## src/rtl/if_prefetch_unit.sv

```systemverilog
// if_prefetch_unit: instruction prefetcher with a credit-limited request
// channel, an in-order response path and a FIFO_DEPTH-entry queue to decode.
// A redirect flushes the queue and marks every request still in flight as
// stale so that its response is dropped.
module if_prefetch_unit #(
  parameter logic [29:0] RST_PC_VAL = 30'h0,
  parameter int          FIFO_DEPTH = 4
) (
  input  logic        clk,
  input  logic        rst_l,
  input  logic        jmp_en,
  input  logic [29:0] jmp_addr,
  output logic        mem_req_valid,
  input  logic        mem_req_ready,
  output logic [29:0] mem_req_addr,
  input  logic        mem_resp_valid,
  input  logic [31:0] mem_resp_data,
  output logic        dec_valid,
  input  logic        dec_ready,
  output logic [31:0] dec_inst,
  output logic [29:0] dec_pc
);

  localparam int AW = $clog2(FIFO_DEPTH);
  localparam int CW = AW + 1;
  localparam logic [CW:0]   DEPTH_EXT = (CW + 1)'(FIFO_DEPTH);
  localparam logic [CW-1:0] DEPTH_CW  = CW'(FIFO_DEPTH);

  // Control state
  logic          r_run;
  logic [29:0]   r_fetch_pc;
  logic [29:0]   r_resp_pc;
  logic [CW-1:0] r_out;      // requests accepted but not yet answered
  logic [CW-1:0] r_stale;    // responses still to be discarded after a redirect
  logic [CW-1:0] r_wptr;     // extra MSB distinguishes full from empty
  logic [CW-1:0] r_rptr;

  // Queue storage (not reset; validity comes from the pointers)
  logic [31:0]   r_q_inst [FIFO_DEPTH];
  logic [29:0]   r_q_pc   [FIFO_DEPTH];

  logic [CW-1:0] w_occ;
  logic [CW:0]   w_credit;
  logic          w_fire;
  logic          w_push;
  logic          w_pop;
  logic [CW-1:0] w_out_next;

  assign w_occ      = r_wptr - r_rptr;
  // O + occupancy can reach 2*FIFO_DEPTH in width terms, so sum one bit wider
  assign w_credit   = {1'b0, r_out} + {1'b0, w_occ};
  assign mem_req_valid = r_run && (w_credit < DEPTH_EXT);
  assign mem_req_addr  = r_fetch_pc;
  assign w_fire     = mem_req_valid && mem_req_ready;
  // A redirect discards both the coincident response and any coincident pop
  assign w_push     = mem_resp_valid && !jmp_en && (r_stale == '0);
  assign w_pop      = dec_valid && dec_ready && !jmp_en;
  assign w_out_next = r_out + CW'(w_fire) - CW'(mem_resp_valid);

  assign dec_valid  = (w_occ != '0);
  assign dec_inst   = r_q_inst[r_rptr[AW-1:0]];
  assign dec_pc     = r_q_pc[r_rptr[AW-1:0]];

  // Fetch/response sequencing, stale tracking and queue pointers
  always_ff @(posedge clk or negedge rst_l) begin
    if (!rst_l) begin
      r_run      <= 1'b0;
      r_fetch_pc <= RST_PC_VAL;
      r_resp_pc  <= RST_PC_VAL;
      r_out      <= '0;
      r_stale    <= '0;
      r_wptr     <= '0;
      r_rptr     <= '0;
    end else begin
      r_run <= 1'b1;
      r_out <= w_out_next;
      if (jmp_en) begin
        r_fetch_pc <= jmp_addr;
        r_resp_pc  <= jmp_addr;
        // Everything still in flight after this edge belongs to the old path
        r_stale    <= w_out_next;
        r_wptr     <= '0;
        r_rptr     <= '0;
      end else begin
        if (w_fire) begin
          r_fetch_pc <= r_fetch_pc + 30'd1;
        end
        if (mem_resp_valid && (r_stale != '0)) begin
          r_stale <= r_stale - CW'(1);
        end
        if (w_push) begin
          r_resp_pc <= r_resp_pc + 30'd1;
          r_wptr    <= r_wptr + CW'(1);
        end
        if (w_pop) begin
          r_rptr <= r_rptr + CW'(1);
        end
      end
    end
  end

  // Queue write port
  always_ff @(posedge clk) begin
    if (w_push) begin
      r_q_inst[r_wptr[AW-1:0]] <= mem_resp_data;
      r_q_pc[r_wptr[AW-1:0]]   <= r_resp_pc;
    end
  end

  // The credit rule must make a push into a full queue impossible
  assert property (@(posedge clk) disable iff (!rst_l) !(w_push && (w_occ == DEPTH_CW)));

endmodule

```

## config.mk

```make
export PLATFORM = asap7
export DESIGN_NAME = if_prefetch_unit
export DESIGN_NICKNAME = d
export VERILOG_FILES = /design/src/rtl/if_prefetch_unit.sv
export SDC_FILE = /design/constraint.sdc
export NUM_CORES = 1
export LEC_CHECK = 0
export BUFFER_PORTS_ARGS = -buffer_cell BUFx2_ASAP7_75t_R
export CORE_MARGIN = 1.5
export CORE_UTILIZATION = 50
export CORNER = BC
export CTS_CLUSTER_SIZE = 14
export DETAILED_ROUTE_END_ITERATION = 8
export GPL_TIMING_DRIVEN = 1
export PLACE_DENSITY = 0.7
export SYNTH_ARGS = -nofsm -noshare
export SYNTH_HDL_FRONTEND = slang
export SYNTH_SLANG_ARGS = --single-unit
```

## constraint.sdc

```tcl
# times in ps, capacitances in fF
create_clock -name clk -period 480 [get_ports clk]
set_input_delay 24 -clock clk [delete_from_list [all_inputs] [get_ports clk]]
set_output_delay 24 -clock clk [all_outputs]
set_load 1 [all_outputs]
```

# Word-level counts from Yosys, hierarchy flattened
# Memory sizes are Yosys's and may differ from the RTL's.
# Index checks and enable logic that the tools add are counted.
[word_totals] word_cells=46 out_inout_bits=94 input_bits=68 regBits=73 n_memories=2 ram_bits=248
[mem_list] memory="r_q_inst" depth=4 width=32 read_ports=1 rd_ports_with_merged_regs=0 write_ports=1 line_no="39" rtl="logic [31:0] r_q_inst [FIFO_DEPTH];"
[mem_list] memory="r_q_pc" depth=4 width=30 read_ports=1 rd_ports_with_merged_regs=0 write_ports=1 line_no="40" rtl="logic [29:0] r_q_pc [FIFO_DEPTH];"
[op_classes] magnitude_cmp=1 n_reduce_logical=15 mux=12 add_sub_neg=9
[ops] op="two-way mux 30 bit" n=4
[ops] op="adder 30 x 1 -> 30 bit, second input constant" n=2
[ops] op="two-way mux 3 bit" n=6
[ops] op="nonzero test 2 bit" n=4
[ops] op="logical AND 1 bit" n=7
[ops] op="adder 3 x 1 -> 3 bit, second input constant" n=2
[ops] op="nonzero test 3 bit" n=2
[ops] op="adder 3 x 3 -> 4 bit" n=1
[ops] op="< comparator 4 x 3 -> 1 bit, second input constant" n=1
[ops] op="adder 3 x 1 -> 3 bit" n=1
[ops] op="zero test 3 bit" n=1
[ops] op="subtractor 3 x 1 -> 3 bit" n=1
[ops] op="subtractor 3 x 1 -> 3 bit, second input constant" n=1
[ops] op="subtractor 3 bit" n=1
[ops] op="two-way mux 1 bit" n=2
[ops] op="zero test 1 bit" n=1

# Logic depth before layout (Yosys ltp)
# Gate-level depths: netlist of run 1.
[logic_depth] ltp_word=8 depth_mapped=16 mapped_depth_nobuf=12

# Worst setup path before layout of run 1
# Ideal clock, no wire load.
[synth_timing] kind="register to register" startpoint="reg r_rptr[1]" endpoint="reg r_stale[2]" n_path_buf=4 setup_time_ps=14.7 t_arrival_ps=385.6 synth_period_minus_slack_ps=400.3 required_time_ps=465.3 path_stages_with_launch=16 setup_slack_ps=79.7 path_cell_list="DFFASRHQNx1 > BUFx2 > INVx1 > BUFx2 > FAx1 > XOR2x2 > XNOR2x2 > OR5x1 > BUFx2 > BUFx2 > XOR2x2 > OR2x2 > FAx1 > XNOR2x2 > XNOR2x2 > OA21x2"
[synth_via] elab_chain_cells=8
[synth_rtl] item="from (decl)" line_no="36" rtl="logic [CW-1:0] r_rptr;"
[synth_rtl] item="from (signal assigned)" line_no="96" rtl="r_rptr <= r_rptr + CW'(1);"
[synth_rtl] item="subtractor 3 bit" line_no="49" rtl="assign w_occ = r_wptr - r_rptr;"
[synth_rtl] item="adder 3 x 3 -> 4 bit" line_no="51" rtl="assign w_credit = {1'b0, r_out} + {1'b0, w_occ};"
[synth_rtl] item="< comparator 4 x 3 -> 1 bit" line_no="52" rtl="assign mem_req_valid = r_run && (w_credit < DEPTH_EXT);"
[synth_rtl] item="logical AND 1 bit" line_no="52"
[synth_rtl] item="logical AND 1 bit" line_no="54" rtl="assign w_fire = mem_req_valid && mem_req_ready;"
[synth_rtl] item="adder 3 x 1 -> 3 bit" line_no="58" rtl="assign w_out_next = r_out + CW'(w_fire) - CW'(mem_resp_valid);"
[synth_rtl] item="subtractor 3 x 1 -> 3 bit" line_no="58"
[synth_rtl] item="named net w_out_next[2]" line_no="47" rtl="logic [CW-1:0] w_out_next;"
[synth_rtl] item="two-way mux 3 bit" line_no="77" rtl="if (jmp_en) begin"
[synth_rtl] item="to (signal assigned)" line_no="81" rtl="r_stale <= w_out_next;"
[synth_rtl] item="to (signal assigned)" line_no="89" rtl="r_stale <= r_stale - CW'(1);"
[synth_rtl] item="to (decl)" line_no="34" rtl="logic [CW-1:0] r_stale;"
# The timed path passes the listed nets, and every way through them passes these cells.
# A chain may end at the register's enable or synchronous reset.

# Final worst setup path of run 1
[layout_timing] startpoint="reg r_rptr[0]" endpoint="out dec_inst[2]"
[layout_via] elab_chain_cells=1
[layout_rtl] item="memory read (4 x 32 bit)"
[layout_rtl] item="to (decl)" line_no="20" rtl="output logic [31:0] dec_inst,"
# Every way passes these cells.

==> results of run 1 <==
report_power, final:
group / internal, mW / leakage, nW / switching [mW]
Combinational: 0.813 / 120 / 0.665
Clock: 0.503 / 8.35 / 0.372
Sequential: 1.31 / 43.5 / 0.156
Total: 2.63 / 171 / 1.19
metrics by stage:
step	util [%]	area [um^2]	hold WS, ps	setup WS (ps)
after floorplan	-	229	7.10	79.7
after global placement	53.1	237	35.5	108
after detailed placement	53.1	237	35.9	104
after CTS	59.6	266	0.0122	102
after global routing	59.7	267	0.254	75.4
final	59.7	267	4.25	58.5
what timing repair did:
action,4_1_cts,5_1_grt
setup buffers,0,0
endpoints found under the hold margin,236,7
hold buffers,262,7
state kept, by name (all words and copies together), names as in the netlist:
register,flops
r_resp_pc,30
r_run,1
r_rptr,3
mem_req_addr,30
r_q_pc,120
r_q_inst,128
r_out,3
r_stale,3
r_wptr,3
cell usage after synthesis (2+ instances only):
| master | count |
|---|---|
| AND2x2 | 172 |
| AND3x1 | 11 |
| AO21x1 | 264 |
| AO21x2 | 2 |
| AO221x1 | 2 |
| AO22x1 | 4 |
| AOI21x1 | 83 |
| BUFx2 | 130 |
| BUFx3 | 5 |
| DFFASRHQNx1 | 73 |
| DFFHQNx1 | 248 |
| FAx1 | 2 |
| INVx1 | 144 |
| NAND2x1 | 117 |
| NOR2x1 | 107 |
| NOR3x1 | 3 |
| OA211x2 | 65 |
| OA21x2 | 51 |
| OAI21x1 | 49 |
| OR2x2 | 38 |
| OR3x1 | 31 |
| OR3x2 | 2 |
| OR3x4 | 2 |
| OR4x1 | 17 |
| OR4x2 | 4 |
| OR5x1 | 22 |
| XNOR2x1 | 2 |
| XNOR2x2 | 35 |
| XOR2x2 | 16 |
worst max-delay path by stage:
stage	endpoint	slack, ps	depth (start not counted)
detailed placement	r_stale[2]	104	11
global placement	r_stale[2]	108	11
CTS	r_stale[2]	102	11
global route	dec_inst[2]	75	5
finish	dec_inst[2]	59	5
floorplan	r_stale[2]	80	15
kinds of logic (layout without fill, tap and decap cells):
group | Yosys count | after routing
and+or+nand+nor | 527 | 527
AOI/OAI and AO/OA | 522 | 522
DFF | 321 | 321
buffers and inverters | 280 | 662
xor gates and xnor gates | 53 | 53
adders and majority gates | 2 | 2
other | 1 | 74
cell type report:
type / count / area, um^2 / area share, %
multi-input combinational: 1104 / 109 / 40.9
sequential: 321 / 100 / 37.5
timing repair buffer: 449 / 33.5 / 12.5
clock buffer: 65 / 9.72 / 3.65
inverter: 144 / 6.30 / 2.36
tap: 156 / 4.55 / 1.71
tie: 74 / 3.24 / 1.21
clock inverter: 4 / 0.262 / 0.0984
worst max-delay path, stage by stage, from the launching register on:
cell and delay [ps]:
DFFASRHQNx1 46, BUFx6f 27, BUFx6f 60, OA211x2 58
AO21x1 17, BUFx2 15
layer usage:
metal	global-route usage, %	share of wire, %	up-vias
M6	0	0	0
M5	1.76	2.5	0
M4	2.91	9.9	122
M3	19.9	48	865
M1	-	-	6390
M7	0	0	-
M2	23.3	40	8858
==> qor.yml, run 1 <==
critical_path:
  reg2reg_from: "r_wptr[0]"
  cp.arrival_ps: 397
  timing.rr.end: "r_stale[2]"
  worst-path-max-fanout: 113
  end_kind: "primary output"
  r2r_setup_slack_ps: 100
  startpoint: "r_rptr[0]"
  worstRegToRegCells: 11
  crit_type: "flop to primary output"
  crit_path_start_kind: "flop"
  required_ps: 456
yosys:
  synth_compound_area_share_pct: 23.4
  async_reset_ff_share_pct: 22.7
  synth_top_area_cell: "DFFHQNx1"
  synth_top_area_share_pct: 32.1
  ys_ff_latch: 321
  syn_area_per_cell_um2: 0.132
  synth_simple_gate_area_share_pct: 21.0
  synth_comb_area_leader: "compound AO/OA/AOI/OAI gates"
  ys_seq_area_share_pct: 44.3
  yosys.area_share.xor_xnor_pct: 3.78
  syn_area_um2: 225
  ys_types: 34
  synth_flop_cell: "DFFHQNx1"
  yosys_warnings: 1
  netlist_instances: 1706
  synth_adder_area_share_pct: 0.181
  netlist_top_cells_area: "DFFHQNx1 (32%), DFFASRHQNx1 (12%), AO21x1 (10%)"
routing:
  wl_m2_mm: 1.92
  wirelength_mm: 4.83
  vias: 16200
  viasPerCell: 7.01
  drtIter0Drc: 362
  wire_per_inst_um: 2.09
  wl_m4_um: 476
  drtPass1Iterations: 4
  drc: 0
  drtAntennaViolNets: 0
  dr_wl_m3_mm: 2.31
floorplan:
  fp.dieH_um: 24.2
  die-area_um2: 587
  core_area_um2: 447
  start_util_pct: 50.5
  die_w_um: 24.2
  fp-row-count: 78
  ios: 162
place:
  dp.cells: 1979
  detailed_place_hpwl_mm: 2.95
  gp_congestion: 0.538
  io_buffers: 161
sta:
  fin_skew_ps: 5.32
  slew_viol_final: 28
  final-hold-violation-count: 0
  rsz0062_at_grt: "no"
  period_needed_ps: 421
  relSlewSlack_pct: -7.29
  post-route-period-util_pct: 87.8
  max_freq_mhz: 2370
  tns_ps: 0
  worst_pin_slew_ps: 343
  finalSetupViolations: 0
clocking:
  cts_root_buf: "BUFx4"
  clk_latency_ps: 74
  cts_tree: "built"
  clock_sinks: 321
  htreeDepth: 2
  path_clk_slew_ps: 13
  cts_buffer_depth: 3
  cts-resized-gates: 0
  cts_buffers: 38
finish:
  final_layout_size_suffix_gt1_share_pct: 42.1
  mostFrequentLayoutCell: "BUFx2"
  nets: 2202
  fillCellCount: 2284
  layout_common_cells: "BUFx2 (438), AO21x1 (264), DFFHQNx1 (248)"
  antenna_cells: 0
  area_delta_synth_final_pct: 18.3
  stdcell_count: 2317
run:
  cap_violations: 0
grt:
  grt_max_degree: 114
  grt_remaining_overflow: 0
  track_usage_pct: 9.83
  grt_pass1_vias: 15300
  grt_first_pass_wirelength_mm: 7.70
outcome:
  violations: "slew limit"
  status: "finished with violations"
pwr:
  vdd.ir_drop.worst_mv: 5.56
  p_total_mw: 3.82
  leakage_nw: 171
  power.density_nw_per_um2: 14300
min_path:
  min_from: "mem_resp_data[0]"
  holdPathEnd: "r_q_inst[1][0]"
  hold_class: "input port to flop"
  hold_depth: 5
No activity file was read; power rests on OpenSTA's default activity.
==> run 2: changes to the inputs <==
--- a/config.mk
+++ b/config.mk
@@ -13,6 +13,7 @@
 export DETAILED_ROUTE_END_ITERATION = 8
 export GPL_TIMING_DRIVEN = 1
 export PLACE_DENSITY = 0.7
+export REMOVE_ABC_BUFFERS = 1
 export SYNTH_ARGS = -nofsm -noshare
 export SYNTH_HDL_FRONTEND = slang
 export SYNTH_SLANG_ARGS = --single-unit
==> constraint.sdc (replaced) <==
# times in ps, capacitances in fF
create_clock -name clk -period 474 [get_ports clk]
set_input_delay 23.7 -clock clk [delete_from_list [all_inputs] [get_ports clk]]
set_output_delay 23.7 -clock clk [all_outputs]
set_load 1 [all_outputs]
==> run 2 against run 1 <==
Compared with the run above:
- the flow finishes with violations (hold timing)
- cell count hardly changed
- utilization is 0.075 points lower
- clock skew is 0.063 ps higher
- non-clock buffer count is 3 lower
- sequential power hardly changed
- die area stayed put
- combinational power hardly changed
- total power is 1.7% higher
- sequential cell count stayed put
- wire length is 1.8% higher
- worst setup slack worse by 51 ps
- count of clock-buffer cells in the layout is 3 higher
- critical endpoint is now dec_inst[19]
- highest routed layer unchanged
==> qor.yml, run 2 (synthesis results as in run 1) <==
outcome:
  status: "finished with violations"
  violations: "hold timing"
clocking:
  cts_buffer_depth: 3
  path_clk_slew_ps: 11
  cts-resized-gates: 0
  clk_latency_ps: 74
  cts_setup_buffers: 0
  cts_tree: "built"
  cts_root_buf: "BUFx4"
  cts_buffers: 39
  clock_sinks: 321
  htreeDepth: 2
floorplan:
  start_util_pct: 50.5
  fp.dieH_um: 24.2
  die-area_um2: 587
  fp-row-count: 78
  die_w_um: 24.2
  core_area_um2: 447
  ios: 162
sta:
  relSlewSlack_pct: 7.14
  whs_ps: -0.401
  slew_viol_final: 0
  worst_pin_slew_ps: 297
  max_freq_mhz: 2140
  final-hold-violation-count: 1
  post-route-period-util_pct: 98.5
  finalSetupViolations: 0
  fin_skew_ps: 5.39
  rsz0062_at_grt: "no"
  period_needed_ps: 467
pwr:
  vdd.ir_drop.worst_mv: 7.01
  seqPwrFrac_pct: 38.2
  power.density_nw_per_um2: 14600
  p_clk_share_pct: 22.8
  p_total_mw: 3.88
  switching_share_pct: 31.2
  leakage_nw: 171
  comb_power_share_pct: 39.0
  p_int_mw: 2.67
  switching_power_mw: 1.21
grt:
  grt_remaining_overflow: 0
  grt_max_degree: 143
  grt_pass1_vias: 15300
  grt_first_pass_wirelength_mm: 7.75
  track_usage_pct: 9.96
finish:
  final_layout_size_suffix_gt1_share_pct: 42.1
  fillCellCount: 2330
  nets: 2200
  layout_common_cells: "BUFx2 (442), AO21x1 (264), DFFHQNx1 (248)"
  mostFrequentLayoutCell: "BUFx2"
  area_delta_synth_final_pct: 18.1
  largest_reg_flops: 128
  antenna_cells: 0
  stdcell_count: 2315
  final_area_um2: 266
critical_path:
  worstRegToRegCells: 11
  cp.arrival_ps: 443
  crit_path_start_kind: "flop"
  required_ps: 450
  end_kind: "primary output"
  crit_type: "flop to primary output"
  worst-path-max-fanout: 142
routing:
  viasPerCell: 7.05
  drtAntennaViolNets: 0
  drtPass1Iterations: 4
  wire_per_inst_um: 2.12
  vias: 16300
  wirelength_mm: 4.92
  drc: 0
  drtIter0Drc: 343
place:
  gp_congestion: 0.539
  dpl_cell_area_um2: 237
  dp.cells: 1976
  detailed_place_hpwl_mm: 2.94
  io_buffers: 161
min_path:
  hold_class: "input port to async pin"
run:
  cap_violations: 0
run 2: changes by cell type in the layout (fill, tap and decap cells not counted), sizes merged:
cell  before  now
INV      148  146
run 2: layout make-up:
type	instances	area (um^2)	area share, %
clock inverters	2	0.146	0.0547
multi-input cells	1104	109	41.0
repair buffers	446	33.1	12.4
inverters	144	6.31	2.37
well taps	156	4.55	1.71
tie cells	74	3.24	1.21
clock buffers	68	9.87	3.71
flip-flops and latches	321	100	37.5
run 2: worst paths after layout:
| check | to | slack [ps] | from |
|---|---|---|---|
| max | dec_inst[19] | 7 | r_rptr[0] |
| min | mem_req_addr[3] | -0.4 | rst_l |
| max reg2reg | r_stale[2] | 108 | r_wptr[0] |
| min reg2reg | r_q_pc[1][22] | 36 | r_q_pc[1][22] |
| max in group asynchronous | mem_req_addr[23] | 406 | rst_l |
| min in group clk | mem_req_addr[28] | 5 | jmp_addr[28] |
run 2: timing repair:
item                                    4_1_cts  5_1_grt
hold endpoints to repair                    195       17
hold buffers                                258       11
endpoints found under the setup margin        0        0
run 2: layer usage:
metal	GRT usage [%]	vias to the layer above	routed length (um)
M1	-	6387	-
M2	23.5	8956	1940
M3	20.5	856	2370
M4	2.52	133	475
M5	2.00	0	127
M6	0	0	0
M7	0	-	0
run 2: power by group through the flow:
| stage | clock network (mW) | logic, mW | registers, mW |
|---|---|---|---|
| after floorplan | 0 | 1.11 | 1.60 |
| after global placement | 0 | 1.42 | 1.51 |
| after detailed placement | 0 | 1.43 | 1.52 |
| after CTS | 0.892 | 1.51 | 1.49 |
| after global routing | 0.928 | 1.60 | 1.50 |
| final | 0.885 | 1.51 | 1.48 |
run 2: per-stage QoR:
stage	hold slack, ps	TNS (ps)	utilization [%]	setup slack, ps
after floorplan	6.80	-46985	-	-770
after global routing	0.220	0	59.6	11.7
final	-0.401	0	59.6	7.28
after global placement	35.3	0	53.0	114
after CTS	0.0167	0	59.4	91.6
after detailed placement	35.8	0	53.0	111
run 2: critical path: stages (launching register included):
cell and delay (ps):
DFFASRHQNx1 45, BUFx6f 23, BUFx6f 51, OA211x2 65, AO21x1 17, BUFx2 15
==> run 3: changes to the inputs <==
--- a/config.mk
+++ b/config.mk
@@ -12,7 +12,7 @@
 export CTS_CLUSTER_SIZE = 14
 export DETAILED_ROUTE_END_ITERATION = 8
 export GPL_TIMING_DRIVEN = 1
-export PLACE_DENSITY = 0.7
+export PLACE_DENSITY = 0.72
 export REMOVE_ABC_BUFFERS = 1
 export SYNTH_ARGS = -nofsm -noshare
 export SYNTH_HDL_FRONTEND = slang
==> constraint.sdc (replaced) <==
# times in ps, capacitances in fF
create_clock -name clk -period 380 [get_ports clk]
set_input_delay 19 -clock clk [delete_from_list [all_inputs] [get_ports clk]]
set_output_delay 19 -clock clk [all_outputs]
set_load 1 [all_outputs]
==> run 3 against run 2 <==
Compared with the run above:
- the run now ends clean
- count of clock-buffer cells in the layout is 5 lower
- total power is 21% higher
- die area unchanged
- wire length increased by 0.75%
- sequential share of layout area shrank 0.14 points
- clock power is 12% higher
- first-iteration DRC count grew 5.8%
- via count up 0.61%
- critical path depth increased by 6
- global-route usage hardly changed
- largest power group unchanged
- highest routed layer unchanged
==> qor.yml, run 3 (synthesis results as in run 1) <==
routing:
  drtAntennaViolNets: 0
  drtIter0Drc: 363
  wire_per_inst_um: 2.12
  vias: 16400
  wirelength_mm: 4.95
  viasPerCell: 7.04
  drtPass1Iterations: 4
  drc: 0
critical_path:
  required_ps: 439
  path_cells: "INVx1 -> AND2x2 -> FAx1 -> XOR2x2 -> XNOR2x2 -> OR5x1 -> BUFx3 -> OR5x1 -> XNOR2x2 -> OAI21x1 -> BUFx2"
  cp.arrival_ps: 402
  r2r_setup_slack_ps: 37
  crit_path_start_kind: "flop"
  worstRegToRegCells: 11
  worst-path-max-fanout: 32
  timing.rr.end: "mem_req_addr[23]"
  end_kind: "flop"
  crit_type: "flop to flop"
  slowest_delay_ps: 50
  slowest_stage: "DFFASRHQNx1"
  reg2reg_from: "r_rptr[0]"
sta:
  slew_viol_final: 0
  worst_slack_ps: 37.3
  rsz0062_at_grt: "no"
  fin_skew_ps: 4.68
  post-route-period-util_pct: 90.2
  max_freq_mhz: 2920
  worst_pin_slew_ps: 242
  relSlewSlack_pct: 24.5
  finalSetupViolations: 0
  tns_ps: 0
  final-hold-violation-count: 0
  period_needed_ps: 343
floorplan:
  fp-row-count: 78
  fp.dieH_um: 24.2
  ios: 162
  core_area_um2: 447
  die-area_um2: 587
  start_util_pct: 50.5
  die_w_um: 24.2
place:
  io_buffers: 161
  detailed_place_hpwl_mm: 3.09
  gp_congestion: 0.559
  post-place-ws_ps: 50.3
finish:
  area_delta_synth_final_pct: 18.6
  nets: 2226
  largest_reg_flops: 128
  layout_common_cells: "BUFx2 (457), AO21x1 (264), DFFHQNx1 (248)"
  final_layout_size_suffix_gt1_share_pct: 42.6
  antenna_cells: 0
  fillCellCount: 2301
  mostFrequentLayoutCell: "BUFx2"
clocking:
  cts_root_buf: "BUFx4"
  clock_sinks: 321
  cts_buffers: 39
  clk_latency_ps: 73
  htreeDepth: 2
  cts_tree: "built"
  cts_setup_buffers: 0
  path_clk_slew_ps: 11
  cts_buffer_depth: 3
grt:
  track_usage_pct: 10.0
  grt_remaining_overflow: 0
  grt_max_degree: 141
  grt_pass1_vias: 15200
  grt_first_pass_wirelength_mm: 7.78
run:
  cap_violations: 0
pwr:
  p_total_mw: 4.70
  leakage_nw: 173
  power.density_nw_per_um2: 17600
  vdd.ir_drop.worst_mv: 7.44
outcome:
  status: "finished, final reports clean"
min_path:
  hold_class: "input port to async pin"
## run 3: how the worst max path moves through the flow
stage,endpoint,startpoint,slack (ps),cells after the start
2_1_floorplan,r_stale[2],r_rptr[0],-864,12
3_3_place_gp,r_stale[2],r_rptr[0],53,12
3_5_place_dp,r_stale[2],r_rptr[0],50,12
4_1_cts,dec_inst[6],r_rptr[0],21,6
5_1_grt,dec_inst[5],r_rptr[0],31,5
6_report,mem_req_addr[23],r_rptr[0],37,11
## run 3: critical path, delay by kind of cell (launching register included)
family                   cells  cell delay, ps
flip-flops                   1              50
AO/OA/AOI/OAI                1               8
buffers and inverters        3              63
adder cells (fa/ha/maj)      1              17
XOR/XNOR                     3              79
AND/OR/NAND/NOR              3              98
## run 3: cell type report
cell class | instances | area [um^2] | share of cell area (%)
Multi-Input combinational cell | 1104 | 109 | 40.8
Sequential cell | 321 | 100 | 37.4
Timing Repair Buffer | 472 | 35.5 | 13.3
Clock buffer | 63 | 8.57 | 3.21
Inverter | 144 | 6.31 | 2.36
Tap cell | 156 | 4.55 | 1.70
Tie cell | 74 | 3.24 | 1.21
Clock inverter | 1 | 0.0437 | 0.0164
## run 3: power by group
part | internal [mW] | total (mW) | switching, mW
Clock | 0.544 | 0.990 | 0.445
Sequential | 1.65 | 1.85 | 0.197
Combinational | 1.01 | 1.86 | 0.852
## run 3: routing by layer
| layer | wire [um] | share of wire, % | global-route usage, % | vias up |
|---|---|---|---|---|
| M7 | 0 | 0 | 0 | - |
| M5 | 156 | 3.1 | 2.43 | 0 |
| M3 | 2360 | 48 | 20.0 | 883 |
| M4 | 522 | 11 | 3.08 | 147 |
| M6 | 0 | 0 | 0 | 0 |
| M2 | 1910 | 39 | 23.4 | 8970 |
| M1 | - | - | - | 6432 |
## run 3: what timing repair did
action	4_1_cts	5_1_grt
hold buffers	280	1
gates resized for setup	0	0
endpoints found under the hold margin	207	1
## run 3: through the flow
stage | hold slack (ps) | instances | cell area [um^2] | utilization, %
global placement | 34.6 | 1989 | 238 | 53.2
detailed placement | 35.1 | 1989 | 238 | 53.2
finish | 6.29 | 2335 | 267 | 59.8
CTS | 0.0958 | 2333 | 267 | 59.7
global route | 1.87 | 2335 | 267 | 59.8
floorplan | 2.10 | 1643 | 219 | -
